File: src/rtl/seg7_scan_engine.sv
// Multiplexed seven-segment display engine: sequential binary-to-BCD conversion
// or hex pass-through, saturation, decimal point and leading-zero blanking.
module seg7_scan_engine #(
    parameter int unsigned NUM_DIGITS = 4,
    parameter int unsigned DATA_W     = 16,
    parameter int unsigned CLK_HZ     = 100_000_000,
    parameter int unsigned REFRESH_HZ = 1000
) (
    input  logic                                               clk,
    input  logic                                               rst_n,
    input  logic [DATA_W-1:0]                                  din,
    input  logic                                               din_valid,
    output logic                                               din_ready,
    input  logic                                               hex_mode,
    input  logic [$clog2((NUM_DIGITS < 2) ? 2 : NUM_DIGITS)-1:0] dec,
    input  logic                                               dp_en,
    input  logic                                               blank_lz,
    input  logic                                               enable,
    output logic [NUM_DIGITS-1:0]                              an,
    output logic [6:0]                                         seg,
    output logic                                               dp,
    output logic [4*NUM_DIGITS-1:0]                            digits,
    output logic                                               overflow
);

    localparam int unsigned IDX_W     = $clog2((NUM_DIGITS < 2) ? 2 : NUM_DIGITS);
    localparam int unsigned DIV       = ((CLK_HZ / REFRESH_HZ) < 1) ? 1 : (CLK_HZ / REFRESH_HZ);
    localparam int unsigned PRE_W     = (DIV < 2) ? 1 : $clog2(DIV);
    localparam int unsigned BCD_N     = (DATA_W * 30103 + 99999) / 100000 + 1;
    localparam int unsigned BCD_W     = 4 * BCD_N;
    localparam int unsigned DIG_W     = 4 * NUM_DIGITS;
    localparam int unsigned HEX_EXT_W = (DATA_W > DIG_W) ? DATA_W : DIG_W;
    localparam int unsigned BCD_EXT_W = (BCD_W > DIG_W) ? BCD_W : DIG_W;
    localparam int unsigned CNT_W     = $clog2(DATA_W + 1);

    typedef enum logic [1:0] {
        S_IDLE    = 2'd0,
        S_CONVERT = 2'd1,
        S_COMMIT  = 2'd2
    } state_e;

    state_e               state_q, state_d;
    logic                 din_ready_q, din_ready_d;
    logic                 accept_c, load_c, step_c, commit_c;
    logic [DATA_W-1:0]    shift_q, shift_d;
    logic [BCD_W-1:0]     bcd_q, bcd_d, bcd_adj;
    logic [CNT_W-1:0]     cnt_q, cnt_d;
    logic                 mode_q, mode_d;
    logic                 disp_hex_q, disp_hex_d;
    logic [DIG_W-1:0]     digits_q, digits_d, commit_val;
    logic                 overflow_q, overflow_d;
    logic [HEX_EXT_W-1:0] hex_ext;
    logic [BCD_EXT_W-1:0] bcd_ext;
    logic                 hex_ovf, dec_ovf, commit_ovf;
    logic [PRE_W-1:0]     pre_q, pre_d;
    logic [IDX_W-1:0]     idx_q, idx_d;
    logic                 tick_c;
    logic [3:0]           cur_nib;
    logic                 lz_acc, lz_cur, dp_act, blank_c;
    logic [NUM_DIGITS-1:0] an_q, an_d;
    logic [6:0]           seg_q, seg_d;
    logic                 dp_q, dp_d;

    function automatic logic [6:0] font7(input logic [3:0] n);
        logic [6:0] g;
        case (n)
            4'h0: g = 7'b1000000;
            4'h1: g = 7'b1111001;
            4'h2: g = 7'b0100100;
            4'h3: g = 7'b0110000;
            4'h4: g = 7'b0011001;
            4'h5: g = 7'b0010010;
            4'h6: g = 7'b0000010;
            4'h7: g = 7'b1111000;
            4'h8: g = 7'b0000000;
            4'h9: g = 7'b0010000;
            4'hA: g = 7'b0001000;
            4'hB: g = 7'b0000011;
            4'hC: g = 7'b1000110;
            4'hD: g = 7'b0100001;
            4'hE: g = 7'b0000110;
            default: g = 7'b0001110;
        endcase
        return g;
    endfunction

    assign accept_c = din_valid & din_ready_q;

    // FSM state register
    always_ff @(posedge clk or negedge rst_n) begin
        if (!rst_n) begin
            state_q <= S_IDLE;
        end else begin
            state_q <= state_d;
        end
    end

    // FSM next state
    always_comb begin
        state_d = state_q;
        case (state_q)
            S_IDLE: begin
                if (accept_c) begin
                    state_d = hex_mode ? S_COMMIT : S_CONVERT;
                end
            end
            S_CONVERT: begin
                if (cnt_q == CNT_W'(DATA_W - 1)) begin
                    state_d = S_COMMIT;
                end
            end
            S_COMMIT: state_d = S_IDLE;
            default:  state_d = S_IDLE;
        endcase
    end

    // FSM outputs
    always_comb begin
        load_c      = 1'b0;
        step_c      = 1'b0;
        commit_c    = 1'b0;
        din_ready_d = (state_d == S_IDLE);
        case (state_q)
            S_IDLE:    load_c   = accept_c;
            S_CONVERT: step_c   = 1'b1;
            S_COMMIT:  commit_c = 1'b1;
            default:   ;
        endcase
    end

    // Double-dabble: add 3 to digits >= 5, then shift in the next sample bit
    always_comb begin
        shift_d = shift_q;
        bcd_d   = bcd_q;
        cnt_d   = cnt_q;
        mode_d  = mode_q;
        bcd_adj = bcd_q;
        for (int i = 0; i < int'(BCD_N); i++) begin
            if (bcd_q[4*i +: 4] >= 4'd5) begin
                bcd_adj[4*i +: 4] = bcd_q[4*i +: 4] + 4'd3;
            end
        end
        if (load_c) begin
            shift_d = din;
            bcd_d   = '0;
            cnt_d   = '0;
            mode_d  = hex_mode;
        end else if (step_c) begin
            shift_d = shift_q << 1;
            bcd_d   = (bcd_adj << 1) | BCD_W'(shift_q[DATA_W-1]);
            cnt_d   = cnt_q + CNT_W'(1);
        end
    end

    // Commit: saturate and load the visible digit register in one cycle
    always_comb begin
        hex_ext    = HEX_EXT_W'(shift_q);
        bcd_ext    = BCD_EXT_W'(bcd_q);
        hex_ovf    = |(hex_ext >> DIG_W);
        dec_ovf    = |(bcd_ext >> DIG_W);
        commit_ovf = mode_q ? hex_ovf : dec_ovf;
        commit_val = '0;
        for (int i = 0; i < int'(NUM_DIGITS); i++) begin
            if (mode_q) begin
                commit_val[4*i +: 4] = hex_ovf ? 4'hF : hex_ext[4*i +: 4];
            end else begin
                commit_val[4*i +: 4] = dec_ovf ? 4'h9 : bcd_ext[4*i +: 4];
            end
        end
        digits_d   = digits_q;
        overflow_d = overflow_q;
        disp_hex_d = disp_hex_q;
        if (commit_c) begin
            digits_d   = commit_val;
            overflow_d = commit_ovf;
            disp_hex_d = mode_q;
        end
    end

    // Scan prescaler and digit index
    always_comb begin
        tick_c = (pre_q == PRE_W'(DIV - 1));
        pre_d  = tick_c ? '0 : pre_q + PRE_W'(1);
        idx_d  = idx_q;
        if (tick_c) begin
            idx_d = (idx_q == IDX_W'(NUM_DIGITS - 1)) ? '0 : idx_q + IDX_W'(1);
        end
    end

    // Display drive for the current index
    always_comb begin
        cur_nib = '0;
        lz_acc  = 1'b1;
        lz_cur  = 1'b0;
        for (int i = int'(NUM_DIGITS) - 1; i >= 0; i--) begin
            lz_acc = lz_acc & (digits_q[4*i +: 4] == 4'd0);
            if (idx_q == IDX_W'(i)) begin
                cur_nib = digits_q[4*i +: 4];
                lz_cur  = lz_acc;
            end
        end
        dp_act  = dp_en & (32'(dec) < NUM_DIGITS);
        blank_c = !disp_hex_q && blank_lz && (idx_q != '0) && lz_cur
                  && (!dp_act || (idx_q > dec));
        for (int i = 0; i < int'(NUM_DIGITS); i++) begin
            an_d[i] = !(enable && (idx_q == IDX_W'(i)));
        end
        seg_d = (!enable || blank_c) ? 7'h7F : font7(cur_nib);
        dp_d  = !(enable && dp_act && (idx_q == dec));
    end

    always_ff @(posedge clk or negedge rst_n) begin
        if (!rst_n) begin
            din_ready_q <= 1'b1;
            shift_q     <= '0;
            bcd_q       <= '0;
            cnt_q       <= '0;
            mode_q      <= 1'b0;
            disp_hex_q  <= 1'b0;
            digits_q    <= '0;
            overflow_q  <= 1'b0;
            pre_q       <= '0;
            idx_q       <= '0;
            an_q        <= '1;
            seg_q       <= 7'h7F;
            dp_q        <= 1'b1;
        end else begin
            din_ready_q <= din_ready_d;
            shift_q     <= shift_d;
            bcd_q       <= bcd_d;
            cnt_q       <= cnt_d;
            mode_q      <= mode_d;
            disp_hex_q  <= disp_hex_d;
            digits_q    <= digits_d;
            overflow_q  <= overflow_d;
            pre_q       <= pre_d;
            idx_q       <= idx_d;
            an_q        <= an_d;
            seg_q       <= seg_d;
            dp_q        <= dp_d;
        end
    end

    assign din_ready = din_ready_q;
    assign an        = an_q;
    assign seg       = seg_q;
    assign dp        = dp_q;
    assign digits    = digits_q;
    assign overflow  = overflow_q;

endmodule

File: config.mk
export PLATFORM = asap7
export DESIGN_NAME = seg7_scan_engine
export DESIGN_NICKNAME = d
export VERILOG_FILES = /design/src/rtl/seg7_scan_engine.sv
export SDC_FILE = /design/constraint.sdc
export NUM_CORES = 1
export LEC_CHECK = 0
export ABC_AREA = 1
export BUFFER_PORTS_ARGS = -buffer_cell BUFx2_ASAP7_75t_R
export CAP_MARGIN = 15
export CORE_MARGIN = 0.5
export CORE_UTILIZATION = 45
export CORNER = BC
export CTS_BUF_LIST = BUFx4_ASAP7_75t_R
export CTS_CLUSTER_DIAMETER = 30
export DETAILED_ROUTE_END_ITERATION = 7
export HOLD_SLACK_MARGIN = 3.0
export PLACE_DENSITY = 0.66
export SLEW_MARGIN = 20
export SYNTH_ARGS = -nofsm -noshare
export SYNTH_HDL_FRONTEND = slang
export SYNTH_SLANG_ARGS = --single-unit
File: constraint.sdc
# times in ps, capacitances in fF
create_clock -name clk -period 206 [get_ports clk]
set_input_delay 20.6 -clock clk [delete_from_list [all_inputs] [get_ports clk]]
set_output_delay 20.6 -clock clk [all_outputs]
set_load 5 [all_outputs]
==> results of run 1 <==
-- power by group --
part / switching (mW) / internal [mW]
combinational: 1.03 / 0.789
clock: 0.274 / 0.134
sequential: 0.179 / 0.957
total: 1.49 / 1.88
-- cells by family after synthesis --
logic type,count (synthesis)
compound gates,144
simple gates,159
xor+xnor,17
other cells,1
buf+inv,142
flops,98
-- per-layer routing --
metal / share of wire, % / global-route usage (%) / vias up / wire length [um]
M1: - / - / 2197 / -
M2: 36 / 21.7 / 3150 / 564
M3: 53 / 20.5 / 351 / 824
M4: 9.3 / 2.32 / 42 / 145
M5: 1.5 / 1.95 / 0 / 23
M6: 0 / 0 / 0 / 0
M7: 0 / 0 / - / 0
-- area by class of cell --
| type | instances | area [um2] |
|---|---|---|
| Tap cell | 96 | 2.80 |
| Sequential cell | 98 | 37.1 |
| Clock buffer | 9 | 0.919 |
| Timing Repair Buffer | 130 | 10.3 |
| Multi-Input combinational cell | 320 | 34.4 |
| Clock inverter | 7 | 1.33 |
| Tie cell | 98 | 4.29 |
| Inverter | 121 | 5.61 |
| Fill cell | 899 | 74.0 |
-- worst register-to-register path, stage by stage, from the launching register on --
cell	delay (ps)
DFFASRHQNx1	50
BUFx6f	22
INVx8	10
AOI21x1	11
NOR2x1	12
AOI21x1	23
BUFx3	23
OAI21x1	13
NOR2x2	13
NOR2x1	9
NAND2x1	9
-- sequential cells by signal, indices dropped and copies added, names as in the netlist --
register    cells
an              4
disp_hex_q      1
state_q         2
seg             7
dp              1
cnt_q           5
idx_q           2
hex_ext        16
overflow        1
pre_q          17
digits         16
din_ready       1
mode_q          1
bcd_ext        24
-- cell usage in the layout (no fill, tap or decap), drive strengths merged, types with 4 or more instances in the layout --
| cell type | n |
|---|---|
| AO221 | 14 |
| DFFASRHQN | 98 |
| AO22 | 13 |
| AND2 | 22 |
| AO32 | 21 |
| AOI22 | 9 |
| AOI21 | 11 |
| OA21 | 11 |
| AND4 | 14 |
| AND3 | 32 |
| OAI22 | 6 |
| OAI21 | 13 |
| NAND2 | 46 |
| INV | 125 |
| NAND3 | 4 |
| XOR2 | 15 |
| BUF | 139 |
| NOR2 | 34 |
| TIEHI | 98 |
| AO21 | 45 |
-- worst paths after layout --
kind,slack [ps],to,start,cells past startpoint
setup / recovery,0.005,seg[1]$_DFF_PN1_,idx_q[0]$_DFFE_PN0P_,10
hold / removal,7,hex_ext[14]$_DFFE_PN0P_,din[14],4
setup reg to reg,0.005,seg[1]$_DFF_PN1_,idx_q[0]$_DFFE_PN0P_,10
hold reg to reg,37,pre_q[0]$_DFF_PN0_,pre_q[0]$_DFF_PN0_,0
max in group asynchronous,129,bcd_ext[7]$_DFFE_PN0P_,rst_n,4
min in group asynchronous,13,pre_q[14]$_DFF_PN0_,rst_n,3
-- repair_timing --
item,in CTS,in global routing
setup buffers,0,3
endpoints found under the hold margin,42,1
setup endpoints to repair,0,4
hold buffers,45,1
==> run_results.csv, run 1 <==
group,metric,value,unit
placement,hpwlAfterDp,1.18,mm
synth,ys_async_sr_fraction,100,%
power_and_ir_drop,power_density,34800,nW/um2
global_routing,globalRouteTotalUtil,9.57,%
placement,post-place-ws,4.94,ps
placement,detailed_place.area,90.9,um2
global_routing,number_of_global_route_vias_before_repair,5459,
clock_network,buffer_levels_on_the_longest_clock_path,2,
drt,via_count,5740,
drt,drt_wl_total,1.56,mm
synth,yosysWarningCount,1,
global_routing,grt_start_max_net_pins,36,
power_and_ir_drop,total_leakage_power,46.4,nW
global_routing,grt_pass1_wl,2.57,mm
sta,unrepaired_setup_endpoints_after_global_routing,"true",
floorplanning,initial_utilization,46.4,%
synth,synthTopCellsByCount,"115 x INVx1, 98 x DFFASRHQNx1, 45 x AO21x1",
synth,synth-compound-area-share,20.8,%
final_layout,core_utilization_of_the_finished_layout,56.6,%
drt,post-route-drc-count,0,
drt,wl_per_cell,1.77,um
sta,fin_ws,0.00541,ps
sta,timing.final.crit_share,100,%
synth,netlist_top_cells_area,"DFFASRHQNx1 47%, INVx1 6.4%, AO21x1 5.0%",
final_layout,non_filler_instance_count_after_layout,879,
synth,synthMostInstantiatedCell,"INVx1",
min_path,hp-class,"in -> reg",
drt,drt_pass1_iterations,6,
synth,yosysTopAreaCell,"DFFASRHQNx1",
clock_network,clkLatencyLatePin,51,ps
run,drv_cap,0,
floorplanning,placement_rows,48,
placement,place.gp.congestion,0.566,
synth,dominant_combinational_cell_family_by_area_after_synthesis,"compound AO/OA/AOI/OAI gates",
final_layout,diodes,0,
critical_path,critPathCaptureType,"flop",
clock_network,cts_max_level,3,
placement,port_buffers,54,
power_and_ir_drop,post-layout-total-power,3.37,mW
synth,synth_ff_type,"DFFASRHQNx1",
synth,post_synth_num_cell_types,36,
sta,drv_slew,0,
clock_network,postCtsResizedCells,0,
sta,worst_clock_skew,4.39,ps
final_layout,final_nets,803,
synth,sequential_fraction_of_the_synthesis_area,46.9,%
sta,slew_at_the_pin_with_the_worst_max_slew_slack,116,ps
final_layout,layout.cell_area.non_filler,96.7,um2
synth,post_synth_instance_area,79.2,um2
sta,final-hold-violation-count,0,
floorplanning,chipHeight,14.3,um
synth,syn_avg_cell_area,0.141,um2
sta,whs,6.81,ps
placement,post-place-cells,814,
critical_path,critPathMaxFanout,9,
global_routing,globalRouteOverflowTotal,0,
power_and_ir_drop,ir_worst_vdd,0.00996,V
critical_path,timing.critical_path.slowest_cell_delay,50,ps
critical_path,cp.arrival,245,ps
sta,finalSetupViolations,0,
synth,yosys_register_bits,98,
critical_path,critical_path.top_delay_family,"buffers and inverters",
sta,fmax,4850,MHz
critical_path,timing.critical_path.buf_inv,3,
synth,synth_fa_ha_area_share,0,%
clock_network,tritoncts,"done",
drt,detailedRoute.firstIterationViolations,189,
sta,min_period,206,ps
critical_path,crit_required,245,ps
floorplanning,die_w,14.3,um
critical_path,timing.setup.critical_path_class,"reg -> reg",
floorplanning,floorplan.io_pins,55,
sta,setup_total_negative_slack,0,ps
sta,slew_headroom,63.9,%
synth,synth-simple-area-share,19.2,%
final_layout,proportion_of_layout_cells_with_a_drive_suffix_above_1,27.2,%
floorplanning,floorplan.core_area,171,um2
critical_path,critical_path_cell_list,"BUFx6f > INVx8 > AOI21x1 > NOR2x1 > AOI21x1 > BUFx3 > OAI21x1 > NOR2x2 > NOR2x1 > NAND2x1",
synth,xor_xnor_cell_area_share_of_the_yosys_netlist,3.44,%
drt,drt.antenna.violating_nets,0,
critical_path,cp_slowest_cell,"DFFASRHQNx1",
final_layout,layout-area-overhead-vs-synth,22.2,%
clock_network,cts.clk_slew.worst_paths,24,ps
floorplanning,die_area,203,um2
clock_network,clk_root_buffer_cell,"BUFx4",
clock_network,tritoncts.num_buffers,9,
drt,route.detailed.vias_per_inst,6.53,
clock_network,tritoncts_num_sinks,98,
synth,synth_cells,561,
synth,yosys.area.top_type_share,46.9,%
status,run_status,"finished, final reports clean",
critical_path,start_kind,"flop",
Power figures use the tool's default switching activity.
==> run 2, diff against run 1 <==
==> constraint.sdc (replaced) <==
# times in ps, capacitances in fF
create_clock -name clk -period 206 [get_ports clk]
set_input_delay 10.3 -clock clk [delete_from_list [all_inputs] [get_ports clk]]
set_output_delay 10.3 -clock clk [all_outputs]
set_load 5 [all_outputs]
==> run 2 against run 1 <==
Against the previous run: register-to-register slack gained 2 ps; critical path depth shrank 1; die area did not move; worst setup slack improved by 2.1 ps; largest cell class unchanged.
==> run_results.csv, run 2 (synthesis results as in run 1) <==
group,metric,value,unit
floorplanning,chipHeight,14.3,um
power_and_ir_drop,power_density,35300,nW/um2
critical_path,rr_startpoint,"idx_q[0]$_DFFE_PN0P_",
sta,worst_clock_skew,4.38,ps
critical_path,critical_path_cell_list,"BUFx6f > NOR2x2 > NAND2x1 > AOI21x1 > BUFx3 > OAI21x1 > NOR2x2 > NOR2x1 > NAND2x1",
sta,min_period,204,ps
floorplanning,die_w,14.3,um
power_and_ir_drop,power_frac_seq,33.1,%
drt,drt_wl_total,1.57,mm
critical_path,capturing_element_of_the_worst_setup_path,"seg[1]$_DFF_PN1_",
clock_network,cts.clk_slew.worst_paths,22,ps
power_and_ir_drop,total_leakage_power,46.7,nW
power_and_ir_drop,power.internal,1.94,mW
global_routing,grt_start_max_net_pins,36,
critical_path,critPathMaxFanout,9,
final_layout,largest_register_ffs,24,
sta,final-hold-violation-count,0,
final_layout,diodes,0,
critical_path,crit_required,245,ps
critical_path,timing.critical_path.buf_inv,2,
clock_network,clk_root_buffer_cell,"BUFx4",
final_layout,proportion_of_layout_cells_with_a_drive_suffix_above_1,28.7,%
critical_path,start_kind,"flop",
placement,place.gp.congestion,0.566,
sta,fin_ws,2.09,ps
global_routing,globalRouteOverflowTotal,0,
final_layout,layout.area.seq,37.1,um2
global_routing,globalRouteTotalUtil,9.72,%
sta,drv_slew,0,
sta,finalSetupViolations,0,
run,drv_cap,0,
final_layout,layout.cells.most_common_list,"119 x BUFx2, 115 x INVx1, 98 x DFFASRHQNx1, 98 x TIEHIx1, 45 x AO21x1",
drt,via_count,5906,
drt,route.detailed.vias_per_inst,6.60,
floorplanning,die_area,203,um2
clock_network,postCtsResizedCells,0,
final_layout,layout-area-overhead-vs-synth,22.9,%
clock_network,cts_max_level,3,
floorplanning,placement_rows,48,
final_layout,non_filler_instance_count_after_layout,895,
final_layout,multiInputGateArea,34.4,um2
critical_path,critPathCaptureType,"flop",
power_and_ir_drop,switching_power,1.49,mW
sta,slew_headroom,77.4,%
critical_path,timing.setup.critical_path_class,"reg -> reg",
critical_path,r2r.worst_path.cells,9,
power_and_ir_drop,post-layout-total-power,3.44,mW
final_layout,final_nets,820,
drt,drt.antenna.violating_nets,0,
power_and_ir_drop,power_frac_clock,11.4,%
floorplanning,initial_utilization,46.4,%
power_and_ir_drop,netSwitchingFraction,43.5,%
critical_path,rr_endpoint,"seg[1]$_DFF_PN1_",
clock_network,tritoncts.num_buffers,9,
drt,detailedRoute.firstIterationViolations,168,
placement,post-place-cells,814,
status,run_status,"finished, final reports clean",
placement,detailed_place.area,90.7,um2
final_layout,layout.cell_area.non_filler,97.3,um2
final_layout,layout_commonest_cell,"BUFx2",
placement,port_buffers,54,
sta,unrepaired_setup_endpoints_after_global_routing,"true",
critical_path,critical_path.top_delay_family,"simple AND/OR/NAND/NOR gates",
critical_path,crit_cells,9,
sta,timing.final.crit_share,99.0,%
critical_path,cp.arrival,242,ps
placement,post-place-ws,4.39,ps
power_and_ir_drop,ir_worst_vdd,0.00954,V
placement,hpwlAfterDp,1.18,mm
clock_network,tritoncts,"done",
sta,whs,4.41,ps
critical_path,timing.critical_path.slowest_cell_delay,48,ps
min_path,hp-class,"in -> reg",
clock_network,buffer_levels_on_the_longest_clock_path,2,
global_routing,number_of_global_route_vias_before_repair,5529,
drt,drt_pass1_iterations,4,
drt,post-route-drc-count,0,
global_routing,grt_pass1_wl,2.60,mm
critical_path,r2r_setup_slack,2,ps
clock_network,tritoncts_num_sinks,98,
floorplanning,floorplan.io_pins,55,
sta,slew_at_the_pin_with_the_worst_max_slew_slack,72.4,ps
sta,fmax,4900,MHz
clock_network,clkLatencyLatePin,51,ps
critical_path,cp_slowest_cell,"DFFASRHQNx1",
power_and_ir_drop,combinationalPowerShare,55.6,%
drt,wl_per_cell,1.75,um
final_layout,fillers,877,
critical_path,worst_setup_path_startpoint,"idx_q[0]$_DFFE_PN0P_",
floorplanning,floorplan.core_area,171,um2
[run 2: changes by cell type in the layout (fill, tap and decap cells not counted)]
cell and change:
BUFx2 +19, BUFx6f -2, INVx5 +2, CKINVDCx5p33 -1, CKINVDCx6p67 -1, INVx3 -1
[run 2: layer usage]
metal,routed length [um],GRT usage (%)
M2,570,21.5
M3,832,21.0
M4,139,2.56
M5,24,2.09
M6,0,0
M7,0,0
[run 2: worst min-delay path by stage]
stage                      start               to  slack (ps)  cells after the start
final                     dec[1]     dp$_DFF_PN1_           4                      4
after floorplan            rst_n  an[0]$_DFF_PN1_         -15                      0
after global placement    enable  an[0]$_DFF_PN1_          25                      2
after CTS                 enable  an[0]$_DFF_PN1_           3                      5
after global routing      dec[1]     dp$_DFF_PN1_           3                      4
after detailed placement  enable  an[0]$_DFF_PN1_          24                      2
[run 2: area by class of cell]
| cell class | count | area share, % |
|---|---|---|
| tie cells | 98 | 4.41 |
| flip-flops and latches | 98 | 38.2 |
| repair buffers | 147 | 11.7 |
| well taps | 96 | 2.88 |
| clock buffers | 9 | 0.944 |
| multi-input cells | 320 | 35.3 |
| clock inverters | 6 | 0.809 |
| inverters | 121 | 5.77 |
[run 2: per-stage QoR]
| stage | util [%] | TNS (ps) |
|---|---|---|
| 2_1_floorplan | - | 0 |
| 3_3_place_gp | 53.1 | 0 |
| 3_5_place_dp | 53.1 | 0 |
| 4_1_cts | 56.9 | 0 |
| 5_1_grt | 57.0 | -10.2 |
| 6_report | 57.0 | 0 |
[run 2: worst register-to-register path, delay by kind of cell, from the launching register on]
kind / cells / stage delay (ps)
AO/OA/AOI/OAI: 2 / 35
buffers and inverters: 2 / 45
flip-flops: 1 / 48
AND/OR/NAND/NOR: 5 / 64
[run 2: power groups by stage]
stage	registers, mW	clock network [mW]	logic, mW
finish	1.14	0.390	1.91
global route	1.15	0.417	1.99
CTS	1.14	0.397	1.90
detailed placement	1.16	0	1.79
global placement	1.15	0	1.77
floorplan	1.13	0	1.49
[run 2: what timing repair did]
action,CTS,global route
setup endpoints to repair,0,4
hold endpoints to repair,53,3
hold buffers,64,1
setup buffers,0,1
==> run 3, diff against run 2 <==
--- a/config.mk
+++ b/config.mk
@@ -15,6 +15,7 @@
 export CTS_CLUSTER_DIAMETER = 30
 export DETAILED_ROUTE_END_ITERATION = 7
 export HOLD_SLACK_MARGIN = 3.0
+export MAX_ROUTING_LAYER = M5
 export PLACE_DENSITY = 0.66
 export SLEW_MARGIN = 20
 export SYNTH_ARGS = -nofsm -noshare
==> run 3 against run 2 <==
Against the previous run: clock skew increased by 0.73 ps; register-to-register slack improved by 2 ps; critical path depth stayed put; worst setup slack improved by 2.1 ps; clock power grew 1%; via count down 1.6%; die area unchanged; combinational power about the same; final cell count rose by 0.56%; maximum frequency up 1.1%; non-clock buffer count grew 4; sequential cell count stayed put.
==> run_results.csv, run 3 (synthesis results as in run 1) <==
group,metric,value,unit
placement,place.gp.congestion,0.621,
sta,worst_clock_skew,5.10,ps
critical_path,critPathMaxFanout,8,
drt,post-route-drc-count,0,
final_layout,layout-area-overhead-vs-synth,23.4,%
final_layout,proportion_of_layout_cells_with_a_drive_suffix_above_1,29.1,%
final_layout,multiInputGateArea,34.4,um2
floorplanning,initial_utilization,46.4,%
final_layout,layout.area.seq,37.1,um2
drt,drt_wl_total,1.60,mm
clock_network,tritoncts_num_sinks,98,
min_path,timing.hold.worst.start,"dp_en",
power_and_ir_drop,total_leakage_power,47.4,nW
drt,drt_pass1_iterations,4,
clock_network,cts.clk_slew.worst_paths,22,ps
floorplanning,chipHeight,14.3,um
power_and_ir_drop,power_density,35400,nW/um2
sta,drv_slew,0,
critical_path,rr_startpoint,"idx_q[0]$_DFFE_PN0P_",
clock_network,tritoncts,"done",
final_layout,layout.cells.most_common_list,"119 x BUFx2, 115 x INVx1, 98 x DFFASRHQNx1, 98 x TIEHIx1, 45 x AO21x1",
placement,post-place-cells,813,
final_layout,largest_register_ffs,24,
critical_path,critPathCaptureType,"flop",
run,drv_cap,0,
floorplanning,placement_rows,48,
critical_path,timing.setup.critical_path_class,"reg -> reg",
sta,finalSetupViolations,0,
final_layout,fillers,895,
sta,unrepaired_setup_endpoints_after_global_routing,"true",
final_layout,layout_commonest_cell,"BUFx2",
final_layout,non_filler_instance_count_after_layout,900,
clock_network,buffer_levels_on_the_longest_clock_path,2,
clock_network,clkLatencyLatePin,50,ps
global_routing,grt_pass1_wl,2.59,mm
drt,route.detailed.vias_per_inst,6.46,
status,run_status,"finished, final reports clean",
drt,detailedRoute.firstIterationViolations,177,
critical_path,crit_required,245,ps
placement,port_buffers,54,
clock_network,cts_max_level,3,
global_routing,grt_start_max_net_pins,36,
drt,wl_per_cell,1.78,um
min_path,hp-class,"in -> reg",
sta,slew_at_the_pin_with_the_worst_max_slew_slack,100,ps
final_layout,diodes,0,
final_layout,core_utilization_of_the_finished_layout,57.2,%
clock_network,tritoncts.num_buffers,9,
floorplanning,floorplan.io_pins,55,
sta,timing.final.crit_share,98.0,%
critical_path,r2r_setup_slack,4,ps
floorplanning,die_w,14.3,um
clock_network,postCtsResizedCells,0,
sta,final-hold-violation-count,0,
clock_network,clk_root_buffer_cell,"BUFx4",
floorplanning,die_area,203,um2
sta,slew_headroom,68.7,%
sta,fmax,4960,MHz
sta,min_period,202,ps
critical_path,start_kind,"flop",
global_routing,globalRouteOverflowTotal,0,
critical_path,worst_setup_path_startpoint,"idx_q[0]$_DFFE_PN0P_",
drt,via_count,5814,
critical_path,cp.arrival,240,ps
global_routing,number_of_global_route_vias_before_repair,5457,
placement,hpwlAfterDp,1.17,mm
drt,drt.antenna.violating_nets,0,
final_layout,final_nets,824,
global_routing,globalRouteTotalUtil,12.7,%
power_and_ir_drop,ir_worst_vdd,0.0102,V
floorplanning,floorplan.core_area,171,um2
run 3: final timing paths:
kind / cells past startpoint / endpoint
worst min register to register: 0 / pre_q[0]$_DFF_PN0_
worst max register to register: 9 / seg[1]$_DFF_PN1_
worst max-delay path: 9 / seg[1]$_DFF_PN1_
min in group asynchronous: 4 / pre_q[6]$_DFF_PN0_
worst min-delay path: 4 / dp$_DFF_PN1_
max in group asynchronous: 5 / pre_q[15]$_DFF_PN0_
run 3: cell type report:
cell class              count  area share [%]
clock buffers              11            1.15
repair buffers            151            12.2
inverters                 121            5.75
well taps                  96            2.87
flip-flops and latches     98            38.0
clock inverters             5           0.448
multi-input cells         320            35.2
tie cells                  98            4.39
run 3: per-layer routing:
| metal | track usage (%) | wire length [um] | up-vias |
|---|---|---|---|
| M1 | - | - | 2239 |
| M6 | - | 0 | 0 |
| M4 | 2.33 | 146 | 45 |
| M7 | - | 0 | - |
| M5 | 2.27 | 36 | 0 |
| M2 | 22.0 | 573 | 3175 |
| M3 | 20.8 | 844 | 355 |
run 3: through the flow:
stage | power [mW] | worst slack, ps | hold WS, ps | TNS [ps] | area, um2
2_1_floorplan | 2.62 | 14.5 | -15.5 | 0 | 83.4
3_3_place_gp | 2.93 | 8.17 | 24.6 | 0 | 90.8
3_5_place_dp | 2.95 | 3.95 | 24.1 | 0 | 90.8
4_1_cts | 3.44 | 1.52 | 3.06 | 0 | 97.1
5_1_grt | 3.58 | -2.93 | 3.68 | -3.68 | 97.7
6_report | 3.46 | 4.21 | 4.77 | 0 | 97.7
run 3: critical path, stage by stage, from the launching register on:
cell and delay [ps]:
DFFASRHQNx1 50, BUFx6f 22, NOR2x2 17, NAND2x1 10, AOI21x1 22, BUFx3 22, OAI21x1 13, NOR2x2 12
NOR2x1 9, NAND2x1 9
run 3: where the power goes:
part	switching [mW]	total, mW	internal [mW]	leakage [nW]
logic	1.06	1.93	0.867	35.2
registers	0.179	1.14	0.957	11.0
clock network	0.251	0.395	0.144	1.16
total	1.49	3.46	1.97	47.4
run 3: what timing repair did:
action | in CTS | in global routing
setup buffers | 0 | 6
hold buffers | 64 | 1
setup endpoints to repair | 0 | 4
endpoints found under the hold margin | 55 | 1
